**config.mk**
```make
export PLATFORM = asap7
export DESIGN_NAME = decode_stage
export DESIGN_NICKNAME = d
export VERILOG_FILES = /design/src/rtl/decode_stage.sv
export SDC_FILE = /design/constraint.sdc
export NUM_CORES = 1
export LEC_CHECK = 0
export ABC_CLOCK_PERIOD_IN_PS = 350
export BUFFER_PORTS_ARGS = -buffer_cell BUFx2_ASAP7_75t_R
export CORE_UTILIZATION = 45
export CORNER = TC
export CTS_CLUSTER_SIZE = 20
export DETAILED_ROUTE_END_ITERATION = 10
export GPL_TIMING_DRIVEN = 0
export HOLD_SLACK_MARGIN = 15.0
export PLACE_DENSITY_LB_ADDON = 0.25
export SLEW_MARGIN = 20
export SYNTH_ARGS = -nofsm -noshare
export SYNTH_HDL_FRONTEND = slang
export SYNTH_SLANG_ARGS = --single-unit
```
**constraint.sdc**
```tcl
# times in ps, capacitances in fF
create_clock -name clk -period 350 [get_ports clk]
set_input_delay 70 -clock clk [delete_from_list [all_inputs] [get_ports clk]]
set_output_delay 70 -clock clk [all_outputs]
set_load 1 [all_outputs]
```
**src/rtl/decode_stage.sv**
```systemverilog
// RV32I decode stage: field/immediate decode, operand capture, and an ID/EX register with load-use and flush control.
// Optional WB_BYPASS_EN forwards a same-cycle writeback into the captured operands instead of stalling.
module decode_stage #(
  parameter int DATA_WIDTH     = 32,
  parameter int REG_ADDR_WIDTH = 5
) (
  input  logic                      clk,
  input  logic                      rst_n,
  input  logic                      if_valid,
  output logic                      if_ready,
  input  logic [31:0]               if_instr,
  input  logic [DATA_WIDTH-1:0]     if_pc,
  output logic [REG_ADDR_WIDTH-1:0] rs1_addr,
  output logic [REG_ADDR_WIDTH-1:0] rs2_addr,
  input  logic [DATA_WIDTH-1:0]     rs1_data,
  input  logic [DATA_WIDTH-1:0]     rs2_data,
  input  logic                      wb_reg_write,
  input  logic [REG_ADDR_WIDTH-1:0] wb_rd_addr,
  input  logic [DATA_WIDTH-1:0]     wb_rd_data,
  input  logic                      flush,
  input  logic                      ex_ready,
  output logic                      ex_valid,
  output logic [DATA_WIDTH-1:0]     ex_pc,
  output logic [DATA_WIDTH-1:0]     ex_rs1_data,
  output logic [DATA_WIDTH-1:0]     ex_rs2_data,
  output logic [DATA_WIDTH-1:0]     ex_imm,
  output logic [REG_ADDR_WIDTH-1:0] ex_rd,
  output logic [6:0]                ex_opcode,
  output logic [2:0]                ex_funct3,
  output logic                      ex_funct7b5,
  output logic                      ex_reg_write,
  output logic                      ex_mem_read,
  output logic                      ex_mem_write,
  output logic                      ex_illegal
);

  localparam logic [6:0] OP_LUI    = 7'b0110111;
  localparam logic [6:0] OP_AUIPC  = 7'b0010111;
  localparam logic [6:0] OP_JAL    = 7'b1101111;
  localparam logic [6:0] OP_JALR   = 7'b1100111;
  localparam logic [6:0] OP_BRANCH = 7'b1100011;
  localparam logic [6:0] OP_LOAD   = 7'b0000011;
  localparam logic [6:0] OP_STORE  = 7'b0100011;
  localparam logic [6:0] OP_IMM    = 7'b0010011;
  localparam logic [6:0] OP_REG    = 7'b0110011;
  localparam logic [6:0] OP_FENCE  = 7'b0001111;
  localparam logic [6:0] OP_SYSTEM = 7'b1110011;

  logic [6:0]                opcode;
  logic [REG_ADDR_WIDTH-1:0] rd_field;
  logic                      is_lui, is_auipc, is_jal, is_jalr, is_branch;
  logic                      is_load, is_store, is_opimm, is_op, legal;
  logic                      uses_rs1, uses_rs2;
  logic                      dec_reg_write, dec_mem_read, dec_mem_write;
  logic [REG_ADDR_WIDTH-1:0] dec_rd;
  logic [DATA_WIDTH-1:0]     dec_imm;
  logic [DATA_WIDTH-1:0]     op1, op2;
  logic                      load_use, wb_hazard, bubble, stall, accept;

  assign opcode   = if_instr[6:0];
  assign rd_field = if_instr[11:7];
  assign rs1_addr = if_instr[19:15];
  assign rs2_addr = if_instr[24:20];

  always_comb begin
    is_lui    = (opcode == OP_LUI);
    is_auipc  = (opcode == OP_AUIPC);
    is_jal    = (opcode == OP_JAL);
    is_jalr   = (opcode == OP_JALR);
    is_branch = (opcode == OP_BRANCH);
    is_load   = (opcode == OP_LOAD);
    is_store  = (opcode == OP_STORE);
    is_opimm  = (opcode == OP_IMM);
    is_op     = (opcode == OP_REG);
    legal     = is_lui | is_auipc | is_jal | is_jalr | is_branch | is_load | is_store |
                is_opimm | is_op | (opcode == OP_FENCE) | (opcode == OP_SYSTEM);

    uses_rs1 = !(is_lui || is_auipc || is_jal);
    uses_rs2 = is_op || is_store || is_branch;

    dec_reg_write = (is_op || is_opimm || is_load || is_lui || is_auipc || is_jal || is_jalr) &&
                    (rd_field != '0);
    dec_mem_read  = is_load;
    dec_mem_write = is_store;
    dec_rd        = dec_reg_write ? rd_field : '0;

    if (is_store)
      dec_imm = {{(DATA_WIDTH-11){if_instr[31]}}, if_instr[30:25], if_instr[11:7]};
    else if (is_branch)
      dec_imm = {{(DATA_WIDTH-12){if_instr[31]}}, if_instr[7], if_instr[30:25], if_instr[11:8], 1'b0};
    else if (is_lui || is_auipc)
      dec_imm = {{(DATA_WIDTH-31){if_instr[31]}}, if_instr[30:12], 12'b0};
    else if (is_jal)
      dec_imm = {{(DATA_WIDTH-20){if_instr[31]}}, if_instr[19:12], if_instr[20], if_instr[30:21], 1'b0};
    else if (is_op)
      dec_imm = '0;
    else
      dec_imm = {{(DATA_WIDTH-11){if_instr[31]}}, if_instr[30:20]};
  end

  assign load_use = if_valid && ex_valid && ex_mem_read && (ex_rd != '0) &&
                    ((uses_rs1 && (ex_rd == rs1_addr)) || (uses_rs2 && (ex_rd == rs2_addr)));

`ifdef WB_BYPASS_EN
  assign wb_hazard = 1'b0;
  assign op1 = (wb_reg_write && (wb_rd_addr != '0) && (wb_rd_addr == rs1_addr)) ? wb_rd_data : rs1_data;
  assign op2 = (wb_reg_write && (wb_rd_addr != '0) && (wb_rd_addr == rs2_addr)) ? wb_rd_data : rs2_data;
`else
  logic unused_wb_data;
  // Without forwarding, wait one cycle so the register file returns the written value.
  assign wb_hazard = if_valid && wb_reg_write && (wb_rd_addr != '0) &&
                     ((uses_rs1 && (wb_rd_addr == rs1_addr)) || (uses_rs2 && (wb_rd_addr == rs2_addr)));
  assign op1 = rs1_data;
  assign op2 = rs2_data;
  assign unused_wb_data = ^wb_rd_data;
`endif

  assign bubble   = load_use || wb_hazard;
  assign stall    = (ex_valid && !ex_ready) || bubble;
  assign if_ready = rst_n && !stall && !flush;
  assign accept   = if_valid && if_ready;

  always_ff @(posedge clk) begin
    if (!rst_n) begin
      ex_valid     <= 1'b0;
      ex_pc        <= '0;
      ex_rs1_data  <= '0;
      ex_rs2_data  <= '0;
      ex_imm       <= '0;
      ex_rd        <= '0;
      ex_opcode    <= '0;
      ex_funct3    <= '0;
      ex_funct7b5  <= 1'b0;
      ex_reg_write <= 1'b0;
      ex_mem_read  <= 1'b0;
      ex_mem_write <= 1'b0;
      ex_illegal   <= 1'b0;
    end else if (flush) begin
      ex_valid <= 1'b0;
    end else if (ex_valid && !ex_ready) begin
      ex_valid <= ex_valid;
    end else if (bubble) begin
      ex_valid <= 1'b0;
    end else if (accept) begin
      ex_valid     <= 1'b1;
      ex_pc        <= if_pc;
      ex_rs1_data  <= op1;
      ex_rs2_data  <= op2;
      ex_imm       <= dec_imm;
      ex_rd        <= legal ? dec_rd : '0;
      ex_opcode    <= opcode;
      ex_funct3    <= if_instr[14:12];
      ex_funct7b5  <= if_instr[30];
      ex_reg_write <= legal && dec_reg_write;
      ex_mem_read  <= legal && dec_mem_read;
      ex_mem_write <= legal && dec_mem_write;
      ex_illegal   <= !legal;
    end else begin
      ex_valid <= 1'b0;
    end
  end

endmodule
```
==> results of run 1 <==
state kept, by name (all words and copies together) (netlist names), 3 cells and up:
name / flops
ex_rd: 5
ex_opcode: 7
ex_rs1_data: 32
ex_pc: 32
ex_imm: 32
ex_funct3: 3
ex_rs2_data: 32
through the flow:
step,instances,hold slack [ps],setup WS [ps]
2_1_floorplan,809,71.7,-3.15
6_report,1393,18.6,-34.1
3_5_place_dp,1216,70.2,-65.3
4_1_cts,1328,15.0,-35.0
3_3_place_gp,1216,70.3,-65.5
5_1_grt,1393,15.2,-45.5
cells in the mapped netlist (8+ instances only):
master	n
DFFHQNx1_ASAP7_75t_R	149
AO21x1_ASAP7_75t_R	160
BUFx6f_ASAP7_75t_R	20
AND4x1_ASAP7_75t_R	9
AOI22x1_ASAP7_75t_R	9
BUFx2_ASAP7_75t_R	45
AND2x2_ASAP7_75t_R	17
OR3x1_ASAP7_75t_R	8
OA211x2_ASAP7_75t_R	127
AND3x1_ASAP7_75t_R	14
BUFx3_ASAP7_75t_R	9
NAND2x1_ASAP7_75t_R	23
XOR2x2_ASAP7_75t_R	8
INVx1_ASAP7_75t_R	156
worst register-to-register path, delay by kind of cell, from the launching register on:
family                 cells  stage delay [ps]
buffers and inverters      4               98
AOI/OAI and AO/OA          2               54
and+or+nand+nor            4              145
DFF                        1               69
final cells by class:
class                   instances  share of cell area
clock buffers                  24              0.0369
plain buffers                  78              0.0777
repair buffers                444               0.248
well taps                     110              0.0208
inverters                     158              0.0449
multi-input cells             422               0.284
flip-flops and latches        149               0.281
clock inverters                 8             0.00651
power breakdown:
group / internal, W / switching [W] / leakage [nW]
clock: 0.000361 / 0.000222 / 9.73
combinational: 0.000172 / 0.000117 / 123
sequential: 0.000540 / 0.00000727 / 33.2
total: 0.00107 / 0.000346 / 166
how the worst min path moves through the flow:
stage / start / endpoint / slack [ps] / depth (start not counted)
4_1_cts: if_pc[19] / ex_pc[19] / 15 / 2
2_1_floorplan: ex_valid / ex_valid / 72 / 2
5_1_grt: if_instr[18] / ex_imm[18] / 15 / 3
3_5_place_dp: ex_imm[16] / ex_imm[16] / 70 / 3
3_3_place_gp: ex_imm[13] / ex_imm[13] / 70 / 3
6_report: if_instr[17] / ex_imm[17] / 19 / 3
metal layers:
layer / track usage / vias up / part of all wire
M1: - / 3644 / -
M2: 0.265 / 4926 / 0.35
M3: 0.234 / 744 / 0.45
M4: 0.0509 / 203 / 0.13
M5: 0.0578 / 0 / 0.070
M6: 0 / 0 / 0
M7: 0 / - / 0
kinds of logic (layout without fill, tap and decap cells):
group,count (synthesis),after routing
buf+inv,238,712
compound gates,304,304
xor+xnor,20,20
simple gates,98,98
flops,149,149
what timing repair did:
action	4_1_cts	5_1_grt
cloned	19	9
setup buffers	17	3
endpoints found under the setup margin	93	150
resized for setup	124	55
hold buffers	45	57
endpoints found under the hold margin	44	57
pin swaps	17	18
==> impl_metrics.env, run 1 <==
export IMPL_result_of_the_run="finished, violations left"
export IMPL_violations="negative setup slack"
export IMPL_design_die_area_um2=292
export IMPL_die_height_um=17.1
export IMPL_worst_setup_path_type="reg2out"
export IMPL_layout_cells_most_common_list="BUFx2_ASAP7_75t_R (430), AO21x1_ASAP7_75t_R (160), INVx1_ASAP7_75t_R (156)"
export IMPL_critPathTopFamily="simple AND/OR/NAND/NOR gates"
export IMPL_post_drt_wl_per_cell_um=2.24
export IMPL_core_rowCount=55
export IMPL_cp_arrival_ps=314
export IMPL_route_final_wire_length_um=3120
export IMPL_cp_slowest_stage_delay_ps=69
export IMPL_fp_coreArea_um2=223
export IMPL_crit_fanout=4
export IMPL_synth_compound_area_frac=0.303
export IMPL_worstPathBufferInverterCount=1
export IMPL_syn_avg_cell_area_um2=0.126
export IMPL_layout_filler_cells=1114
export IMPL_tightest_slew_ps=107
export IMPL_finalCritPeriodShare=1.10
export IMPL_drv_max_cap_violation_count=0
export IMPL_wl_m3_um=1400
export IMPL_critical_path_slowest_cell="DFFHQNx1_ASAP7_75t_R"
export IMPL_synth_ff_latch_count=149
export IMPL_final_design_area_no_fill_um2=155
export IMPL_total_power_w=0.00142
export IMPL_setup_reg_to_reg_worst_slack_ps=-23
export IMPL_cts_tree="done"
export IMPL_timing_clock_skew_ps=5.34
export IMPL_seq_area_frac_synth=0.425
export IMPL_fin_tns_setup_ps=-1936
export IMPL_maxSlewViolCount=0
export IMPL_ios=331
export IMPL_grt_start_max_net_pins=17
export IMPL_rsz0062_at_grt="true"
export IMPL_irDropWorstVdd_mv=3.93
export IMPL_numPortBuffers=297
export IMPL_power_leakage_nw=166
export IMPL_mostFrequentLayoutCell="BUFx2_ASAP7_75t_R"
export IMPL_peak_clock_frequency_supported_by_timing_mhz=2600
export IMPL_power_per_cell_area_mw_per_mm2=9180
export IMPL_reg2reg_depth=10
export IMPL_worst_skew_pair_late_latency_ps=84
export IMPL_cts_sink_count=149
export IMPL_nets_final=1441
export IMPL_multi_input_comb_area_um2=44.0
export IMPL_simple_gate_fraction_of_synth_area=0.0927
export IMPL_critical_path_reg2reg_startpoint="ex_rd[2]"
export IMPL_cts_clk_slew_worst_paths_ps=17
export IMPL_hpwl_um=2140
export IMPL_setup_worst_path_start_class="register"
export IMPL_syn2layout_area_growth_pct=51.0
export IMPL_yosysTopAreaCellShare=0.425
export IMPL_cp_end_kind="output pin"
export IMPL_final_hold_viol_count=0
export IMPL_detail_route_drc_violations=0
export IMPL_drt_first_iter_violations=224
export IMPL_detailroute_wirelength_m4_um=402
export IMPL_grt_ovfl_total=0
export IMPL_netlist_instances=809
export IMPL_ys_flop_type="DFFHQNx1_ASAP7_75t_R"
export IMPL_synth_async_sr_flop_share=0
export IMPL_post_synth_main_area_contributors="DFFHQNx1_ASAP7_75t_R (42%), OA211x2_ASAP7_75t_R (14%), AO21x1_ASAP7_75t_R (14%)"
export IMPL_synth_nets=980
export IMPL_total_of_endpoints_with_negative_setup_slack_in_the_final_report=135
export IMPL_cp_startpoint="ex_rd[2]"
export IMPL_crit_path_end="if_ready"
export IMPL_synth_adder_area_share=0
export IMPL_cts_inserted_buffers=17
export IMPL_synth_comb_area_leader="compound AO/OA/AOI/OAI gates"
export IMPL_cell_area_after_synthesis_um2=102
export IMPL_yosysWarningCount=1
export IMPL_first_pass_iters=4
export IMPL_globalplace_congestion=0.569
export IMPL_utilization=0.693
export IMPL_clockBufferDepth=2
export IMPL_finalWorstPathRequiredPeriod_ps=384
export IMPL_timing_critical_path_cells="AND5x1 > OR5x1 > OR4x1 > AND3x1 > BUFx3"
export IMPL_slew_limit_headroom=0.664
export IMPL_synthDominantAreaCellType="DFFHQNx1_ASAP7_75t_R"
export IMPL_synth_lib_cells_used_distinct=33
export IMPL_initial_utilization=0.459
export IMPL_grt_pass1_vias=8636
export IMPL_diodes=0
export IMPL_vias=9517
export IMPL_worst_ep_required_time_ps=280
export IMPL_cts_root_buffer="BUFx4_ASAP7_75t_R"
export IMPL_wl_m2_um=1100
export IMPL_htree_num_levels=4
export IMPL_grt_usage=0.123
export IMPL_critical_path_depth=5
export IMPL_min_delay_path_class="in2reg"
export IMPL_floorplan_die_width_um=17.1
export IMPL_post_drt_via_cell_ratio=6.83
export IMPL_post_route_worst_setup_slack_ps=-34.1
export IMPL_grt_first_pass_wirelength_um=4480
export IMPL_place_area_um2=127
export IMPL_reg2reg_to="ex_funct3[0]"
export IMPL_synth_xor_xnor_area_share=0.0322
export IMPL_ant_nets=0
export IMPL_post_route_cells_drive_above_1_share=0.567
export IMPL_seqCellArea_um2=43.4
No activity file was read; power rests on OpenSTA's default activity.
==> inputs of run 2 (changes only) <==
--- a/config.mk
+++ b/config.mk
@@ -5,7 +5,7 @@
 export SDC_FILE = /design/constraint.sdc
 export NUM_CORES = 1
 export LEC_CHECK = 0
-export ABC_CLOCK_PERIOD_IN_PS = 350
+export ABC_CLOCK_PERIOD_IN_PS = 422
 export BUFFER_PORTS_ARGS = -buffer_cell BUFx2_ASAP7_75t_R
 export CORE_UTILIZATION = 45
 export CORNER = TC
==> constraint.sdc (replaced) <==
# times in ps, capacitances in fF
create_clock -name clk -period 422 [get_ports clk]
set_input_delay 84.4 -clock clk [delete_from_list [all_inputs] [get_ports clk]]
set_output_delay 84.4 -clock clk [all_outputs]
set_load 1 [all_outputs]
==> run 2 against run 1 <==
Compared with the run above: the flow now finishes without violations; sequential share of layout area rose by 4.3 points; worst setup slack improved by 49 ps; clock power is 21% lower; routed wire length decreased by 10%; flip-flop and latch count unchanged; register-to-register slack improved by 80 ps; count of clock-buffer cells in the layout unchanged; critical path type is now in2out; highest routed layer unchanged.
==> impl_metrics.env, run 2 (synthesized netlist as in run 1, its figures left out) <==
export IMPL_maxSlewViolCount=0
export IMPL_final_design_area_no_fill_um2=134
export IMPL_drt_first_iter_violations=200
export IMPL_seqCellArea_um2=43.4
export IMPL_cp_end_kind="output pin"
export IMPL_cts_inserted_buffers=17
export IMPL_place_area_um2=127
export IMPL_result_of_the_run="finished clean"
export IMPL_mostFrequentLayoutCell="BUFx2_ASAP7_75t_R"
export IMPL_postCtsHoldBufs=0
export IMPL_p_int_w=0.000825
export IMPL_final_hold_viol_count=0
export IMPL_htree_num_levels=4
export IMPL_drv_max_cap_violation_count=0
export IMPL_post_drt_via_cell_ratio=6.84
export IMPL_timing_clock_skew_ps=5.18
export IMPL_peak_clock_frequency_supported_by_timing_mhz=2460
export IMPL_setup_worst_path_start_class="input pin"
export IMPL_irDropWorstVdd_mv=4.35
export IMPL_multi_input_comb_area_um2=43.9
export IMPL_ant_nets=0
export IMPL_diodes=0
export IMPL_clock_power_share=0.416
export IMPL_worst_skew_pair_late_latency_ps=84
export IMPL_p_comb_frac=0.171
export IMPL_switching_power_of_the_nets_w=0.000273
export IMPL_min_delay_path_class="in2reg"
export IMPL_crit_fanout=6
export IMPL_clockBufferDepth=2
export IMPL_cts_sink_count=149
export IMPL_grt_ovfl_total=0
export IMPL_grt_usage=0.114
export IMPL_total_power_w=0.00110
export IMPL_finalCritPeriodShare=0.964
export IMPL_post_drt_wl_per_cell_um=2.23
export IMPL_syn2layout_area_growth_pct=31.2
export IMPL_power_frac_seq=0.413
export IMPL_fp_coreArea_um2=223
export IMPL_numPortBuffers=297
export IMPL_grt_start_max_net_pins=27
export IMPL_post_route_cells_drive_above_1_share=0.512
export IMPL_power_per_cell_area_mw_per_mm2=8180
export IMPL_layout_filler_cells=1261
export IMPL_first_pass_iters=4
export IMPL_die_height_um=17.1
export IMPL_globalplace_congestion=0.563
export IMPL_ios=331
export IMPL_floorplan_die_width_um=17.1
export IMPL_grt_pass1_vias=8086
export IMPL_cts_tree="done"
export IMPL_layout_cells_most_common_list="BUFx2_ASAP7_75t_R (343), AO21x1_ASAP7_75t_R (160), INVx1_ASAP7_75t_R (156)"
export IMPL_core_rowCount=55
export IMPL_nets_final=1299
export IMPL_vias=8553
export IMPL_total_of_endpoints_with_negative_setup_slack_in_the_final_report=0
export IMPL_rsz0062_at_grt="false"
export IMPL_cp_arrival_ps=322
export IMPL_worst_setup_path_type="in2out"
export IMPL_slew_limit_headroom=0.661
export IMPL_design_die_area_um2=292
export IMPL_finalWorstPathRequiredPeriod_ps=407
export IMPL_route_final_wire_length_um=2790
export IMPL_power_switching_fraction=0.249
export IMPL_initial_utilization=0.459
export IMPL_power_leakage_nw=132
export IMPL_hpwl_um=2130
export IMPL_worst_ep_required_time_ps=338
export IMPL_cts_clk_slew_worst_paths_ps=17
export IMPL_tightest_slew_ps=109
export IMPL_grt_first_pass_wirelength_um=4160
export IMPL_cts_root_buffer="BUFx4_ASAP7_75t_R"
export IMPL_detail_route_drc_violations=0
[run 2: cell count changes in the layout (fill, tap and decap cells not counted), sizes merged]
cell	previous run	this run
BUF	546	404
CKINVDC	1	3
INV	165	163
[run 2: path summary, 6_finish.rpt]
path / startpoint / endpoint / slack, ps / cells past startpoint
setup / recovery: if_instr[2] / if_ready / 15 / 8
hold / removal: ex_ready / ex_valid / 27 / 3
hold reg to reg: ex_imm[14] / ex_imm[14] / 71 / 3
setup reg to reg: ex_rd[3] / ex_rs2_data[8] / 57 / 9
[run 2: final cells by class]
type,instances,share of cell area
Buffer,78,0.0588
Sequential cell,149,0.324
Tap cell,110,0.0239
Inverter,158,0.0517
Clock inverter,8,0.0108
Multi-Input combinational cell,422,0.327
Clock buffer,24,0.0393
Timing Repair Buffer,302,0.165
[run 2: power by group through the flow]
stage / clock, W / combinational (W) / sequential [W]
floorplan: 0 / 0.000119 / 0.000467
global placement: 0 / 0.000186 / 0.000467
detailed placement: 0 / 0.000187 / 0.000468
CTS: 0.000459 / 0.000187 / 0.000454
global route: 0.000473 / 0.000197 / 0.000453
finish: 0.000457 / 0.000187 / 0.000454
[run 2: per-stage QoR]
step,TNS (ps),cells,hold slack [ps],setup slack [ps],utilization
after global routing,0,1251,23.2,6.63,0.602
after CTS,0,1246,24.6,1.47,0.600
after global placement,-32.2,1216,70.2,-32.2,0.571
after detailed placement,-32.5,1216,70.2,-32.5,0.571
after floorplan,0,809,71.7,32.1,-
final,0,1251,27.3,15.3,0.602
[run 2: repair_timing]
action	CTS	global route
endpoints found under the setup margin	1	1
resized for setup	3	0
endpoints found under the hold margin	0	0
gates cloned	0	1
pin swaps	0	2
setup buffers	0	4
[run 2: routing by layer]
layer | track usage | routed length (um)
M6 | 0 | 0
M4 | 0.0549 | 368
M5 | 0.0438 | 173
M7 | 0 | 0
M2 | 0.258 | 1060
M3 | 0.205 | 1190
[run 2: critical path, cell delays in order]
cell	delay (ps)
BUFx2_ASAP7_75t_R	24
AND3x4_ASAP7_75t_R	34
AND5x2_ASAP7_75t_R	34
OR5x1_ASAP7_75t_R	44
OA211x2_ASAP7_75t_R	44
BUFx12f_ASAP7_75t_R	21
AND3x1_ASAP7_75t_R	15
BUFx2_ASAP7_75t_R	20
